--- config.mk ---
export PLATFORM = asap7
export DESIGN_NAME = controller_sequencer_flat
export DESIGN_NICKNAME = d
export VERILOG_FILES = /design/src/rtl/controller_sequencer_if.sv /design/src/rtl/controller_sequencer.sv /design/src/flat_wrapper.sv
export SDC_FILE = /design/constraint.sdc
export NUM_CORES = 1
export LEC_CHECK = 0
export BUFFER_PORTS_ARGS = -buffer_cell BUFx2_ASAP7_75t_R
export CAP_MARGIN = 20
export CORE_MARGIN = 1
export CORE_UTILIZATION = 45
export CORNER = TC
export CTS_BUF_LIST = BUFx4_ASAP7_75t_R BUFx8_ASAP7_75t_R BUFx16f_ASAP7_75t_R
export CTS_CLUSTER_DIAMETER = 40
export DETAILED_ROUTE_END_ITERATION = 12
export PLACE_DENSITY = 0.75
export SETUP_SLACK_MARGIN = 50.0
export SLEW_MARGIN = 20
export SYNTH_ARGS = -nofsm -noshare
export SYNTH_HDL_FRONTEND = slang
export SYNTH_SLANG_ARGS = --single-unit
--- constraint.sdc ---
# times in ps, capacitances in fF
create_clock -name clk -period 330 [get_ports clk]
set_clock_uncertainty 20 [all_clocks]
set_input_delay 33 -clock clk [delete_from_list [all_inputs] [get_ports clk]]
set_output_delay 33 -clock clk [all_outputs]
set_load 2 [all_outputs]
--- src/rtl/controller_sequencer_if.sv ---
`default_nettype none
// ============================================================================
// Module   : controller_sequencer_if
// Brief    : Opcode in / ring state, 12-bit control word and halt out.
// Revision : 1.0 - initial release
// ============================================================================
interface controller_sequencer_if #(
    parameter int OPCODE_WIDTH = 4
);
    logic [OPCODE_WIDTH-1:0] opcode;
    logic [5:0]              state;
    logic Cp, Ep, Lm, CE, Li, Ei, La, Ea, Su, Eu, Lb, Lo;
    logic halt;

    modport master (
        input  opcode,
        output state, Cp, Ep, Lm, CE, Li, Ei, La, Ea, Su, Eu, Lb, Lo, halt
    );

    modport slave (
        output opcode,
        input  state, Cp, Ep, Lm, CE, Li, Ei, La, Ea, Su, Eu, Lb, Lo, halt
    );
endinterface
`default_nettype wire

--- src/rtl/controller_sequencer.sv ---
`default_nettype none
// ============================================================================
// Module   : controller_sequencer
// Brief    : SAP-1 six-state ring counter and opcode decoder; optional early
//            ring return enabled by CTRL_SKIP_NOP_EN.
// Revision : 1.0 - initial release
// ============================================================================
module controller_sequencer #(
    parameter int OPCODE_WIDTH = 4
) (
    input  wire logic              clk,
    input  wire logic              clear,
    controller_sequencer_if.master bus
);

    typedef enum logic [5:0] {
        T1 = 6'b000001,
        T2 = 6'b000010,
        T3 = 6'b000100,
        T4 = 6'b001000,
        T5 = 6'b010000,
        T6 = 6'b100000
    } state_t;

    localparam logic [OPCODE_WIDTH-1:0] C_OP_LDA = OPCODE_WIDTH'(4'b0000);
    localparam logic [OPCODE_WIDTH-1:0] C_OP_ADD = OPCODE_WIDTH'(4'b0001);
    localparam logic [OPCODE_WIDTH-1:0] C_OP_SUB = OPCODE_WIDTH'(4'b0010);
    localparam logic [OPCODE_WIDTH-1:0] C_OP_OUT = OPCODE_WIDTH'(4'b1110);
    localparam logic [OPCODE_WIDTH-1:0] C_OP_HLT = OPCODE_WIDTH'(4'b1111);

    state_t r_state;
    logic   r_halt;

    logic w_is_lda, w_is_add, w_is_sub, w_is_out, w_is_hlt;
    logic w_skip_t4, w_skip_t5;

    assign w_is_lda = (bus.opcode == C_OP_LDA);
    assign w_is_add = (bus.opcode == C_OP_ADD);
    assign w_is_sub = (bus.opcode == C_OP_SUB);
    assign w_is_out = (bus.opcode == C_OP_OUT);
    assign w_is_hlt = (bus.opcode == C_OP_HLT);

`ifdef CTRL_SKIP_NOP_EN
    logic w_is_nop;
    assign w_is_nop  = ~(w_is_lda | w_is_add | w_is_sub | w_is_out | w_is_hlt);
    assign w_skip_t4 = w_is_out | w_is_nop;
    assign w_skip_t5 = w_is_lda;
`else
    assign w_skip_t4 = 1'b0;
    assign w_skip_t5 = 1'b0;
`endif

    // Ring advances on the falling edge so the word is settled for the
    // following high phase, where the datapath loads on the rising edge.
    always_ff @(negedge clk or posedge clear) begin
        if (clear) begin
            r_state <= T1;
            r_halt  <= 1'b0;
        end else if (!r_halt) begin
            case (r_state)
                T1: r_state <= T2;
                T2: r_state <= T3;
                T3: r_state <= T4;
                T4: begin
                    if (w_is_hlt)       r_halt  <= 1'b1;
                    else if (w_skip_t4) r_state <= T1;
                    else                r_state <= T5;
                end
                T5:      r_state <= w_skip_t5 ? T1 : T6;
                default: r_state <= T1;
            endcase
        end
    end

    logic w_cp, w_ep, w_lm, w_ce, w_li, w_ei, w_la, w_ea, w_su, w_eu, w_lb, w_lo;

    always_comb begin
        {w_cp, w_ep, w_lm, w_ce, w_li, w_ei, w_la, w_ea, w_su, w_eu, w_lb, w_lo} = 12'b0;
        case (r_state)
            T1: begin w_ep = 1'b1; w_lm = 1'b1; end
            T2: w_cp = 1'b1;
            T3: begin w_ce = 1'b1; w_li = 1'b1; end
            T4: begin
                if (!r_halt) begin
                    if (w_is_lda | w_is_add | w_is_sub) begin
                        w_lm = 1'b1;
                        w_ei = 1'b1;
                    end
                    if (w_is_out) begin
                        w_ea = 1'b1;
                        w_lo = 1'b1;
                    end
                end
            end
            T5: begin
                w_ce = w_is_lda | w_is_add | w_is_sub;
                w_la = w_is_lda;
                w_lb = w_is_add | w_is_sub;
            end
            T6: begin
                w_la = w_is_add | w_is_sub;
                w_eu = w_is_add | w_is_sub;
                w_su = w_is_sub;
            end
            default: ;
        endcase
    end

    assign bus.state = r_state;
    assign bus.Cp    = w_cp;
    assign bus.Ep    = w_ep;
    assign bus.Lm    = w_lm;
    assign bus.CE    = w_ce;
    assign bus.Li    = w_li;
    assign bus.Ei    = w_ei;
    assign bus.La    = w_la;
    assign bus.Ea    = w_ea;
    assign bus.Su    = w_su;
    assign bus.Eu    = w_eu;
    assign bus.Lb    = w_lb;
    assign bus.Lo    = w_lo;
    assign bus.halt  = ((r_state == T4) & w_is_hlt) | r_halt;

endmodule
`default_nettype wire

--- src/flat_wrapper.sv ---
// flat-port wrapper written by rule: the top's interface ports become plain ports
module controller_sequencer_flat 
#(
    parameter int OPCODE_WIDTH = 4
)
  (clk, clear, bus_opcode, bus_state, bus_Cp, bus_Ep, bus_Lm, bus_CE, bus_Li, bus_Ei, bus_La, bus_Ea, bus_Su, bus_Eu, bus_Lb, bus_Lo, bus_halt);
  controller_sequencer_if #(.OPCODE_WIDTH(OPCODE_WIDTH)) bus_i ();
  input  wire logic clk;
  input  wire logic clear;
  input wire logic [$bits(bus_i.opcode)-1:0] bus_opcode;
  output wire logic [$bits(bus_i.state)-1:0] bus_state;
  output wire logic [$bits(bus_i.Cp)-1:0] bus_Cp;
  output wire logic [$bits(bus_i.Ep)-1:0] bus_Ep;
  output wire logic [$bits(bus_i.Lm)-1:0] bus_Lm;
  output wire logic [$bits(bus_i.CE)-1:0] bus_CE;
  output wire logic [$bits(bus_i.Li)-1:0] bus_Li;
  output wire logic [$bits(bus_i.Ei)-1:0] bus_Ei;
  output wire logic [$bits(bus_i.La)-1:0] bus_La;
  output wire logic [$bits(bus_i.Ea)-1:0] bus_Ea;
  output wire logic [$bits(bus_i.Su)-1:0] bus_Su;
  output wire logic [$bits(bus_i.Eu)-1:0] bus_Eu;
  output wire logic [$bits(bus_i.Lb)-1:0] bus_Lb;
  output wire logic [$bits(bus_i.Lo)-1:0] bus_Lo;
  output wire logic [$bits(bus_i.halt)-1:0] bus_halt;
  assign bus_i.opcode = bus_opcode;
  assign bus_state = bus_i.state;
  assign bus_Cp = bus_i.Cp;
  assign bus_Ep = bus_i.Ep;
  assign bus_Lm = bus_i.Lm;
  assign bus_CE = bus_i.CE;
  assign bus_Li = bus_i.Li;
  assign bus_Ei = bus_i.Ei;
  assign bus_La = bus_i.La;
  assign bus_Ea = bus_i.Ea;
  assign bus_Su = bus_i.Su;
  assign bus_Eu = bus_i.Eu;
  assign bus_Lb = bus_i.Lb;
  assign bus_Lo = bus_i.Lo;
  assign bus_halt = bus_i.halt;
  controller_sequencer #(.OPCODE_WIDTH(OPCODE_WIDTH)) u_core (.clk(clk), .clear(clear), .bus(bus_i));
endmodule
==> run summary, run 1 <==
CTS
-------------------------------------------------------------------------
Number of clock buffers inserted by TritonCTS                           3
Deepest clock path buffer count                                         2
H-tree Lvls                                                             1
Root cell of the clock tree                                  BUFx4_ASAP7_75t_R
Hold Buf Count CTS                                                      0
Postcts setup bufs                                                     12
Clock tree sinks                                                        7
Cts repair resizes                                                     55

SYNTHESIS
-------------------------------------------------------------------------
Per-instance average area after synthesis                      0.1217 um2
Synthesis Warnings                                                      1
Synthesized area                                                7.669 um2
Total of flip-flops plus latches after synthesis                        7
Library cells used by synthesis                                        23
Cell types with the largest area share after synthesis       DFFASRHQNx1_ASAP7_75t_R, OA21x2_ASAP7_75t_R, AND5x1_ASAP7_75t_R, INVx1_ASAP7_75t_R, AND3x1_ASAP7_75t_R
Part of the Yosys area used for sequential elements                34.60%
Post-synthesis instance total                                          63
Share of Yosys cell area claimed by the top area cell type         34.60%
Dominant cell type by area after synthesis                   DFFASRHQNx1_ASAP7_75t_R

PLACE
-------------------------------------------------------------------------
Cell Count Post-Placement                                             142
Sum of net half-perimeters after detailed placement              171.9 um
Final Wtd Congestion                                               0.5079
Worst-case setup slack after placement                          -101.0 ps
IO buf count                                                           24

FLOORPLAN
-------------------------------------------------------------------------
Die boundary width                                               6.128 um
Effective utilization at floorplan                                 50.09%
Top-Level Pins                                                         25
Die Y-Extent                                                     6.128 um
Row count                                                              14

RUN STATUS
-------------------------------------------------------------------------
Status                                                       stopped before the end
Run-stopping error                                           [ERROR DPL-0038] Utilization greater than 100%, impossible to legalize
Stage reached                                                     4_1_cts

==> logic make-up after synthesis <==
kind of cell,Yosys count,synth area share (%)
XOR/XNOR,1,2.091
AND/OR/NAND/NOR,26,34.03
buffers and inverters,14,9.696
AO/OA/AOI/OAI,14,19.01
other,1,0.5703
flip-flops,7,34.60
==> metrics by stage <==
step / hold WS, ps / area [um2]
2_1_floorplan: 57.95 / 8.150
3_3_place_gp: 59.04 / 12.50
3_5_place_dp: 62.52 / 12.50
==> synth_stat cells <==
cell                      n
AND4x1_ASAP7_75t_R        3
OA211x2_ASAP7_75t_R       2
NAND2x1_ASAP7_75t_R       1
AND3x1_ASAP7_75t_R        4
NOR2x1_ASAP7_75t_R        1
NOR2x2_ASAP7_75t_R        1
AO21x1_ASAP7_75t_R        2
AND4x2_ASAP7_75t_R        2
AND3x2_ASAP7_75t_R        1
OA21x2_ASAP7_75t_R        8
TIEHIx1_ASAP7_75t_R       1
BUFx6f_ASAP7_75t_R        1
INVx1_ASAP7_75t_R        12
BUFx2_ASAP7_75t_R         1
OAI21x1_ASAP7_75t_R       1
DFFASRHQNx1_ASAP7_75t_R   7
XOR2x2_ASAP7_75t_R        1
OR4x1_ASAP7_75t_R         1
AOI21x1_ASAP7_75t_R       1
OR3x1_ASAP7_75t_R         2
AND2x2_ASAP7_75t_R        3
OR2x2_ASAP7_75t_R         2
AND5x1_ASAP7_75t_R        5
==> inputs of run 2 (changes only) <==
- CORE_AREA: not set -> 1 1 9.1 9.3
- CORE_MARGIN: 1 -> not set
- CORE_UTILIZATION: 45 -> not set
- CTS_BUF_LIST: BUFx4_ASAP7_75t_R BUFx8_ASAP7_75t_R BUFx16f_ASAP7_75t_R -> not set
- CTS_CLUSTER_DIAMETER: 40 -> not set
- DIE_AREA: not set -> 0 0 10.1 10.3
- PLACE_DENSITY: 0.75 -> not set
- PLACE_DENSITY_LB_ADDON: not set -> 0.15
- SETUP_SLACK_MARGIN: 50.0 -> not set
==> run summary, run 2 <==
FINISH
--------------------------------------------------------------------------------------
Finished Layout Cells                                                              201
Layout Nets                                                                        148
Share of final-layout standard cells stronger than drive strength 1             69.50%
ANT cells                                                                            0
Area growth from synthesis to layout                                            141.1%
Finished Cell Area                                                           18.49 um2
Most frequent cells in the layout                                         BUFx3_ASAP7_75t_R, BUFx6f_ASAP7_75t_R, INVx1_ASAP7_75t_R
Commonest non-fill, non-tap cell in the layout                            BUFx3_ASAP7_75t_R
Flip-flop count of the largest register, all copies and words added                  6

WORST SETUP PATH
--------------------------------------------------------------------------------------
Setup Crit Path Kind                                                      flop to output pin
Library cell contributing the largest single delay on the critical path   DFFASRHQNx1_ASAP7_75t_R
Data required time of the worst path                                            277 ps
Depth of the worst register-to-register path                                         7
Critical Path Start Type                                                          flop
Peak fanout along the critical path                                                  3
Data arrival, critical path                                                     424 ps
Delay contributed by the slowest stage of the critical path                      60 ps
Cell-by-cell trace of the critical path                                   AND4x1, AND3x2, AND4x2, OR2x2, BUFx3
Crit. End Element                                                           output pin

PLACE
--------------------------------------------------------------------------------------
Cell Count Post-Placement                                                          178
Final Wtd Congestion                                                            0.4752
Sum of net half-perimeters after detailed placement                           208.3 um
IO buf count                                                                        24
Total placed instance area                                                   13.82 um2

CTS
--------------------------------------------------------------------------------------
TritonCTS clock tree                                                              done
H-tree Lvls                                                                          1
Clock-pin slew on the worst setup and hold paths                                 10 ps
Root cell of the clock tree                                               BUFx2_ASAP7_75t_R
Clock tree sinks                                                                     7
Worst skew pair latency                                                          50 ps
Number of clock buffers inserted by TritonCTS                                        3
Deepest clock path buffer count                                                      2

SYNTHESIS
--------------------------------------------------------------------------------------
Proportion of synthesized flip-flops having asynchronous set or reset           100.0%
Library cells used by synthesis                                                     23
Dominant cell type by area after synthesis                                DFFASRHQNx1_ASAP7_75t_R
Synthesis Warnings                                                                   1
Per-instance average area after synthesis                                   0.1217 um2
Share of Yosys cell area claimed by the top area cell type                      34.60%
Compound-cell area share of the yosys netlist                                   19.01%
Post-synthesis instance total                                                       63
Part of the Yosys area used for sequential elements                             34.60%
Synthesized area                                                             7.669 um2
Adder and majority cell fraction of the synthesized area                            0%
Main combinational cell family by area after synthesis                    simple AND/OR/NAND/NOR gates
Dominant register cell in the synthesized netlist                         DFFASRHQNx1_ASAP7_75t_R
Top cells by count, synth                                                 INVx1_ASAP7_75t_R, OA21x2_ASAP7_75t_R, DFFASRHQNx1_ASAP7_75t_R
Synthesized-area fraction occupied by and/or/nand/nor cells                     34.03%
Most common cell in the synthesized netlist                               INVx1_ASAP7_75t_R
Post-synthesis xor/xnor area fraction                                           2.091%
Total of flip-flops plus latches after synthesis                                     7
Cell types with the largest area share after synthesis                    DFFASRHQNx1_ASAP7_75t_R, OA21x2_ASAP7_75t_R, AND5x1_ASAP7_75t_R, INVx1_ASAP7_75t_R, AND3x1_ASAP7_75t_R

RUN STATUS
--------------------------------------------------------------------------------------
Status                                                                    complete, but fails checks
Failing checks                                                            negative setup slack

STA
--------------------------------------------------------------------------------------
Worst slew margin relative to its limit                                         78.94%
Final worst hold slack                                                        64.08 ps
Number of pins exceeding their max-slew limit in the final report                    0
Slack of the critical path                                                   -146.6 ps
RSZ-0062 raised after global routing                                               yes
Slew at the pin closest to its max-slew limit                                 67.40 ps
Final number of hold-violating endpoints                                             0
Setup-failing EPs final                                                             24

DETAILED ROUTING
--------------------------------------------------------------------------------------
Number of nets with antenna violations after routing                                 0
Wire per inst                                                                 1.333 um
Routed M2 length                                                                110 um
Remaining design rule violation count                                                0
1st-pass router iterations                                                           3
Detail Route M3 WL                                                              128 um
Via-to-Cell Ratio                                                                4.483
Routed vias                                                                        901
Total detailed-routing wirelength                                               268 um
DR WL M4                                                                         24 um
Count of routing violations after the opening detailed-route iteration               3

FLOORPLAN
--------------------------------------------------------------------------------------
Die boundary width                                                            10.10 um
Die Y-Extent                                                                  10.30 um
Top-Level Pins                                                                      25
Placeable core region                                                        65.17 um2
Area of the die                                                              104.0 um2
Row count                                                                           30
Effective utilization at floorplan                                              11.77%

PWR
--------------------------------------------------------------------------------------
PnR Total Power                                                               310.0 uW
Static Leakage                                                                21.48 nW
Peak supply drop                                                            0.002340 V
Total power divided by cell area                                          16770 mW/mm2

GLOBAL ROUTING
--------------------------------------------------------------------------------------
First-pass GRT wire length                                                      430 um
Total routing usage reported by global routing                                  3.304%
Total grt overflow                                                                   0
Via count of the first global-routing pass                                         961
Pin count of the biggest net entering global routing                                 8

MIN PATH
--------------------------------------------------------------------------------------
Path category of the worst min-delay check                                flop to flop
Worst hold path cell count                                                           1

FLOW RUN
--------------------------------------------------------------------------------------
Max-cap check violation count                                                        0

## run 2: cell counts after synthesis
Identical to the previous run, type by type.
## run 2: final timing paths
check,from,endpoint,slack (ps)
max,u_core.bus.state[2]$_DFFE_NP0P_,bus_Lm,-147
min,u_core.r_halt$_DFF_NP0_,u_core.bus.state[3]$_DFFE_NP0P_,64
max reg2reg,u_core.bus.state[2]$_DFFE_NP0P_,u_core.bus.state[3]$_DFFE_NP0P_,54
min reg2reg,u_core.r_halt$_DFF_NP0_,u_core.bus.state[3]$_DFFE_NP0P_,64
max in group asynchronous,clear,u_core.bus.state[0]$_DFFE_NP1P_,107
min in group asynchronous,clear,u_core.bus.state[5]$_DFFE_NP0P_,142
## run 2: layout make-up
cell class / instances / area [um2]
clock buffer: 3 / 0.2187
clock inverter: 8 / 0.3499
fill: 319 / 46.69
inverter: 11 / 0.6269
multi-input combinational: 41 / 5.118
sequential: 7 / 2.654
tap: 60 / 1.750
tie: 7 / 0.3062
timing repair buffer: 64 / 7.465
## run 2: through the flow
stage	setup TNS [ps]	setup WS, ps	util, %
global route	-2435	-156.0	28.37
floorplan	-1060	-97.58	-
detailed placement	-1521	-97.10	21.21
CTS	-2239	-149.5	26.55
finish	-2256	-146.6	28.37
global placement	-1526	-96.25	21.21
## run 2: metal layers
metal / share of wire (%) / vias to the layer above / global-route usage [%]
M1: - / 372 / -
M2: 41 / 471 / 6.800
M3: 48 / 42 / 6.407
M4: 9.0 / 16 / 1.752
M5: 1.9 / 0 / 1.192
M6: 0 / 0 / 0
M7: 0 / - / 0
## run 2: logic make-up after synthesis
group | count (synthesis)
AOI/OAI and AO/OA | 14
xor gates and xnor gates | 1
buffers and inverters | 14
DFF | 7
other | 1
and+or+nand+nor | 26
## run 2: what timing repair did
item                                    in CTS  in global routing
endpoints found under the setup margin      24                 24
endpoints found under the hold margin        0                  0
hold buffers                                 0                  0
setup buffers                               11                  7
gates resized for setup                     52                 16
pin swaps                                    8                  7
## run 2: report_power, final
group / internal (mW) / leakage, nW / switching, mW / total, mW
Clock: 0.0134 / 0.409 / 0.0170 / 0.0304
Combinational: 0.147 / 20.0 / 0.0892 / 0.237
Sequential: 0.0360 / 1.10 / 0.00685 / 0.0429
## run 2: worst max-delay path, delay by kind of cell (launching register included)
family        cells  cell delay [ps]
buf+inv           1               17
simple gates      4              131
flops             1               59
Note: power is estimated with default switching activity, not from simulation.
==> inputs of run 3 (changes only) <==
- CTS_BUF_LIST: not set -> BUFx8_ASAP7_75t_R
==> run summary, run 3 (synthesis results as in run 2) <==
WORST SETUP PATH
-------------------------------------------------------------------------------------
Crit. End Element                                                          output pin
Setup Crit Path Kind                                                     flop to output pin
Data required time of the worst path                                           277 ps
Peak fanout along the critical path                                                 3
End of the worst register-to-register path                               u_core.bus.state[3]$_DFFE_NP0P_
Capturing element of the worst setup path                                      bus_Lm
Depth of the worst register-to-register path                                        7
Critical Path Start Type                                                         flop
Data arrival, critical path                                                    428 ps
CP startpoint                                                            u_core.bus.state[2]$_DFFE_NP0P_
Slack of the worst reg-to-reg path                                              57 ps
R2R Path Start                                                           u_core.bus.state[2]$_DFFE_NP0P_

DETAILED ROUTING
-------------------------------------------------------------------------------------
Remaining design rule violation count                                               0
Wire per inst                                                                1.322 um
DR WL M4                                                                        23 um
Routed M2 length                                                               112 um
Count of routing violations after the opening detailed-route iteration              3
Routed vias                                                                       907
Number of nets with antenna violations after routing                                0
1st-pass router iterations                                                          3
Total detailed-routing wirelength                                              267 um
Via-to-Cell Ratio                                                               4.490
Detail Route M3 WL                                                             123 um

GLOBAL ROUTING
-------------------------------------------------------------------------------------
Total routing usage reported by global routing                                 3.269%
Pin count of the biggest net entering global routing                                8
Via count of the first global-routing pass                                        932
Total grt overflow                                                                  0
First-pass GRT wire length                                                     422 um

PWR
-------------------------------------------------------------------------------------
Clk network pwr share                                                           15.8%
Psw                                                                          113.6 uW
Reg power frac                                                                  12.9%
Static Leakage                                                               21.83 nW
Portion of total power attributed to combinational logic                        71.3%
Total power divided by cell area                                         17620 mW/mm2
Proportion of total power due to net switching                                 34.25%
Cell internal pwr                                                            218.1 uW
Peak supply drop                                                           0.002456 V

FLOORPLAN
-------------------------------------------------------------------------------------
Placeable core region                                                       65.17 um2
Row count                                                                          30
Effective utilization at floorplan                                             11.77%
Die Y-Extent                                                                 10.30 um
Die boundary width                                                           10.10 um
Top-Level Pins                                                                     25
Area of the die                                                             104.0 um2

CTS
-------------------------------------------------------------------------------------
TritonCTS clock tree                                                             done
Number of clock buffers inserted by TritonCTS                                       3
H-tree Lvls                                                                         1
Worst skew pair latency                                                         55 ps
Deepest clock path buffer count                                                     2
Clock-pin slew on the worst setup and hold paths                                 8 ps
Clock tree sinks                                                                    7
Root cell of the clock tree                                              BUFx8_ASAP7_75t_R

PLACE
-------------------------------------------------------------------------------------
IO buf count                                                                       24
Total placed instance area                                                  13.82 um2
Final Wtd Congestion                                                           0.4752
Worst-case setup slack after placement                                      -97.10 ps
Sum of net half-perimeters after detailed placement                          208.3 um
Cell Count Post-Placement                                                         178

RUN STATUS
-------------------------------------------------------------------------------------
Failing checks                                                           negative setup slack
Status                                                                   complete, but fails checks

STA
-------------------------------------------------------------------------------------
Final number of hold-violating endpoints                                            0
Final setup TNS                                                              -2267 ps
Number of pins exceeding their max-slew limit in the final report                   0
Slack of the critical path                                                  -150.6 ps
Slew at the pin closest to its max-slew limit                                68.05 ps
Setup-failing EPs final                                                            24
Worst slew margin relative to its limit                                        78.74%
RSZ-0062 raised after global routing                                              yes

FINISH
-------------------------------------------------------------------------------------
Finished Cell Area                                                          18.82 um2
Area taken by multi-input logic gates                                       5.118 um2
Area growth from synthesis to layout                                           145.4%
ANT cells                                                                           0
Share of final-layout standard cells stronger than drive strength 1            69.72%
Commonest non-fill, non-tap cell in the layout                           BUFx3_ASAP7_75t_R
Finished Layout Cells                                                             202
Layout Nets                                                                       149
Flip-flop count of the largest register, all copies and words added                 6
Utilization after layout                                                       28.88%
FF/Latch Area                                                               2.654 um2
Fillcell total                                                                    324
Most frequent cells in the layout                                        BUFx3_ASAP7_75t_R, BUFx6f_ASAP7_75t_R, INVx1_ASAP7_75t_R

FLOW RUN
-------------------------------------------------------------------------------------
Max-cap check violation count                                                       0

MIN PATH
-------------------------------------------------------------------------------------
Path category of the worst min-delay check                               flop to flop

[run 3: area by class of cell]
cell class	count	area share, %
repair buffers	65	39.81
multi-input cells	41	27.19
flip-flops and latches	7	14.10
well taps	60	9.295
inverters	11	3.331
clock buffers	3	2.789
clock inverters	8	1.859
tie cells	7	1.627
[run 3: worst min-delay path by stage]
stage                                          startpoint                              end  slack (ps)  cells after the start
final                             u_core.r_halt$_DFF_NP0_  u_core.bus.state[3]$_DFFE_NP0P_          66                      1
after global routing              u_core.r_halt$_DFF_NP0_  u_core.bus.state[3]$_DFFE_NP0P_          68                      1
after CTS                         u_core.r_halt$_DFF_NP0_  u_core.bus.state[3]$_DFFE_NP0P_          66                      1
after detailed placement          u_core.r_halt$_DFF_NP0_  u_core.bus.state[3]$_DFFE_NP0P_          67                      1
after global placement            u_core.r_halt$_DFF_NP0_  u_core.bus.state[3]$_DFFE_NP0P_          65                      1
after floorplan           u_core.bus.state[4]$_DFFE_NP0P_  u_core.bus.state[4]$_DFFE_NP0P_          58                      2
[run 3: what timing repair did]
action                     4_1_cts  5_1_grt
hold buffers                     0        0
pin swaps                        8        7
setup buffers                   13        7
gates resized for setup         52       15
setup endpoints to repair       24       24
[run 3: critical path: stages (launching register included)]
cell and delay (ps):
DFFASRHQNx1_ASAP7_75t_R 59, AND4x1_ASAP7_75t_R 41, AND3x2_ASAP7_75t_R 32, AND4x2_ASAP7_75t_R 37, OR2x2_ASAP7_75t_R 21, BUFx3_ASAP7_75t_R 17
[run 3: power groups by stage]
stage,sequential [mW],combinational [mW],clock [mW]
after floorplan,0.0466,0.0820,0.00551
after global placement,0.0433,0.154,0.00551
after detailed placement,0.0433,0.154,0.00551
after CTS,0.0430,0.221,0.0530
after global routing,0.0437,0.246,0.0557
final,0.0429,0.236,0.0524
[run 3: stage by stage]
| stage | hold WS [ps] | total power, mW |
|---|---|---|
| after global routing | 67.84 | 0.3453 |
| after detailed placement | 67.09 | 0.2024 |
| after CTS | 65.89 | 0.3172 |
| after floorplan | 57.95 | 0.1341 |
| after global placement | 64.82 | 0.2030 |
| final | 66.08 | 0.3317 |
[run 3: metal layers]
metal  track usage (%)  part of all wire (%)  up-vias
M1                   -                     -      374
M2               6.834                    42      476
M3               6.115                    46       41
M4               1.712                   8.6       16
M5               1.391                   2.2        0
M6                   0                     0        0
M7                   0                     0        -
==> inputs of run 4 (changes only) <==
--- a/config.mk
+++ b/config.mk
@@ -7,2 +7,3 @@
 export LEC_CHECK = 0
+export ABC_AREA = 1
 export BUFFER_PORTS_ARGS = -buffer_cell BUFx2_ASAP7_75t_R
--- a/constraint.sdc
+++ b/constraint.sdc
@@ -5,2 +5,2 @@
 set_output_delay 33 -clock clk [all_outputs]
-set_load 2 [all_outputs]
+set_load 5 [all_outputs]
==> run summary, run 4 <==
GLOBAL ROUTING
-------------------------------------------------------------------------------------
Via count of the first global-routing pass                                       1056
Total routing usage reported by global routing                                 3.651%
Pin count of the biggest net entering global routing                                8
First-pass GRT wire length                                                     477 um
Total grt overflow                                                                  0

PWR
-------------------------------------------------------------------------------------
Peak supply drop                                                           0.001709 V
Clk network pwr share                                                           65.4%
Portion of total power attributed to combinational logic                        13.0%
Cell internal pwr                                                            56.63 uW
Total power divided by cell area                                          3774 mW/mm2
PnR Total Power                                                              80.11 uW
Proportion of total power due to net switching                                 29.27%
Static Leakage                                                               29.22 nW
Reg power frac                                                                  21.6%
Psw                                                                          23.45 uW

SYNTHESIS
-------------------------------------------------------------------------------------
Part of the Yosys area used for sequential elements                            25.21%
Most common cell in the synthesized netlist                              INVx1_ASAP7_75t_R
Synthesized area                                                            10.53 um2
Proportion of synthesized flip-flops having asynchronous set or reset          100.0%
Synthesis Warnings                                                                  1
Library cells used by synthesis                                                    24
Cell types with the largest area share after synthesis                   DFFASRHQNx1_ASAP7_75t_R, NAND2x2_ASAP7_75t_R, OAI21x1_ASAP7_75t_R, NAND2x1_ASAP7_75t_R, NOR2x1_ASAP7_75t_R
Total of flip-flops plus latches after synthesis                                    7
Post-synthesis instance total                                                      85
Dominant cell type by area after synthesis                               DFFASRHQNx1_ASAP7_75t_R
Dominant register cell in the synthesized netlist                        DFFASRHQNx1_ASAP7_75t_R
Per-instance average area after synthesis                                  0.1238 um2
Share of Yosys cell area claimed by the top area cell type                     25.21%
Top cells by count, synth                                                INVx1_ASAP7_75t_R, NAND2x1_ASAP7_75t_R, NOR2x1_ASAP7_75t_R

DETAILED ROUTING
-------------------------------------------------------------------------------------
Total detailed-routing wirelength                                              278 um
Wire per inst                                                                1.214 um
1st-pass router iterations                                                          2
Routed vias                                                                       971
Via-to-Cell Ratio                                                               4.240
Number of nets with antenna violations after routing                                0
Remaining design rule violation count                                               0
Count of routing violations after the opening detailed-route iteration              4

CTS
-------------------------------------------------------------------------------------
Root cell of the clock tree                                              BUFx8_ASAP7_75t_R
Number of clock buffers inserted by TritonCTS                                       3
Clock tree sinks                                                                    7
Deepest clock path buffer count                                                     2
Clock-pin slew on the worst setup and hold paths                                 8 ps
TritonCTS clock tree                                                             done
H-tree Lvls                                                                         1
Worst skew pair latency                                                         55 ps

FLOW RUN
-------------------------------------------------------------------------------------
Max-cap check violation count                                                       0

FINISH
-------------------------------------------------------------------------------------
Finished Cell Area                                                          21.23 um2
Finished Layout Cells                                                             229
Area growth from synthesis to layout                                           101.7%
Layout Nets                                                                       176
Share of final-layout standard cells stronger than drive strength 1            64.50%
Utilization after layout                                                       32.57%
Commonest non-fill, non-tap cell in the layout                           BUFx3_ASAP7_75t_R
Most frequent cells in the layout                                        BUFx3_ASAP7_75t_R, BUFx6f_ASAP7_75t_R, INVx1_ASAP7_75t_R
ANT cells                                                                           0
Flip-flop count of the largest register, all copies and words added                 6

PLACE
-------------------------------------------------------------------------------------
Total placed instance area                                                  17.31 um2
Sum of net half-perimeters after detailed placement                          237.1 um
IO buf count                                                                       24
Worst-case setup slack after placement                                      -99.43 ps
Cell Count Post-Placement                                                         204
Final Wtd Congestion                                                           0.4827

RUN STATUS
-------------------------------------------------------------------------------------
Failing checks                                                           negative setup slack
Status                                                                   complete, but fails checks

WORST SETUP PATH
-------------------------------------------------------------------------------------
Crit. End Element                                                          output pin
Data arrival, critical path                                                    424 ps
Critical Path Start Type                                                         flop
R2R Path Start                                                           u_core.bus.state[1]$_DFFE_NP0P_
Setup Crit Path Kind                                                     flop to output pin
Data required time of the worst path                                           277 ps
End of the worst register-to-register path                               u_core.bus.state[3]$_DFFE_NP0P_
Depth of the worst register-to-register path                                        8
Peak fanout along the critical path                                                 4
Slack of the worst reg-to-reg path                                              45 ps

FLOORPLAN
-------------------------------------------------------------------------------------
Row count                                                                          30
Top-Level Pins                                                                     25
Area of the die                                                             104.0 um2
Die Y-Extent                                                                 10.30 um
Placeable core region                                                       65.17 um2
Effective utilization at floorplan                                             16.15%
Die boundary width                                                           10.10 um

STA
-------------------------------------------------------------------------------------
RSZ-0062 raised after global routing                                              yes
Setup-failing EPs final                                                            19
Slew at the pin closest to its max-slew limit                                68.30 ps
Final number of hold-violating endpoints                                            0
Number of pins exceeding their max-slew limit in the final report                   0
Worst slew margin relative to its limit                                        78.66%
Slack of the critical path                                                  -146.7 ps

MIN PATH
-------------------------------------------------------------------------------------
Hold wc startpoint                                                       u_core.bus.state[4]$_DFFE_NP0P_
Path category of the worst min-delay check                               flop to flop
Worst-case hold path end point                                           u_core.bus.state[4]$_DFFE_NP0P_
Worst hold path cell count                                                          3

-- run 4: cell types whose count changed after synthesis, sizes merged, moves of 4 or more --
cell,delta
NOR3,+4
OA21,-8
AND4,-5
INV,+6
NAND2,+17
OAI21,+7
AND5,-5
NOR2,+9
-- run 4: area by class of cell --
type / instances / area (um2)
tie: 7 / 0.3062
tap: 60 / 1.750
sequential: 7 / 2.654
inverter: 17 / 1.079
clock inverter: 8 / 0.3499
timing repair buffer: 73 / 7.698
fill: 346 / 43.94
multi-input combinational: 54 / 6.867
clock buffer: 3 / 0.5249
-- run 4: critical path, cell delays in order (launching register included) --
cell and delay [ps]:
DFFASRHQNx1_ASAP7_75t_R 76, NAND2x2_ASAP7_75t_R 29, BUFx3_ASAP7_75t_R 27, NOR2x2_ASAP7_75t_R 10, NAND2x1_ASAP7_75t_R 15, OAI21x1_ASAP7_75t_R 14
BUFx2_ASAP7_75t_R 29
-- run 4: cell families (layout without fill, tap and decap cells) --
| kind of cell | after synthesis | count (layout) | synth area share (%) |
|---|---|---|---|
| compound gates | 12 | 12 | 13.30 |
| buf+inv | 23 | 101 | 15.51 |
| flops | 7 | 7 | 25.21 |
| other cells | 1 | 7 | 0.4155 |
| simple gates | 42 | 42 | 45.57 |
-- run 4: power groups by stage --
| stage | logic (mW) | registers, mW | clock network, mW |
|---|---|---|---|
| 6_report | 0.0104 | 0.0173 | 0.0524 |
| 5_1_grt | 0.0110 | 0.0173 | 0.0568 |
| 4_1_cts | 0.0103 | 0.0173 | 0.0531 |
| 3_5_place_dp | 0.00966 | 0.0175 | 0.00551 |
| 3_3_place_gp | 0.00957 | 0.0175 | 0.00551 |
| 2_1_floorplan | 0.00471 | 0.0177 | 0.00551 |
-- run 4: routing by layer --
metal	vias to the layer above	part of all wire, %	wire [um]	track usage [%]
M5	0	3.6	10	1.589
M2	502	38	107	7.176
M3	38	50	139	7.226
M1	415	-	-	-
M4	16	7.2	20	1.831
M6	0	0	0	0
M7	-	0	0	0
-- run 4: stage by stage --
step | hold WS, ps | TNS, ps
floorplan | 51.63 | -1060
global placement | 52.21 | -1622
detailed placement | 52.00 | -1641
CTS | 68.03 | -2385
global route | 71.22 | -2455
finish | 67.97 | -2313
-- run 4: how the worst max path moves through the flow --
stage | startpoint | to | slack, ps | cells after the start
after floorplan | u_core.bus.state[4]$_DFFE_NP0P_ | bus_Lo | -95 | 5
after global placement | u_core.bus.state[2]$_DFFE_NP0P_ | bus_Lo | -98 | 5
after detailed placement | u_core.bus.state[2]$_DFFE_NP0P_ | bus_Lo | -99 | 5
after CTS | u_core.bus.state[1]$_DFFE_NP0P_ | bus_halt | -150 | 6
after global routing | u_core.bus.state[1]$_DFFE_NP0P_ | bus_La | -156 | 6
final | u_core.bus.state[1]$_DFFE_NP0P_ | bus_halt | -147 | 6
-- run 4: timing repair --
action                     4_1_cts  5_1_grt
setup endpoints to repair       19       19
gates resized for setup         49       16
setup buffers                   12        7
hold buffers                     0        0
pin swaps                        7       10
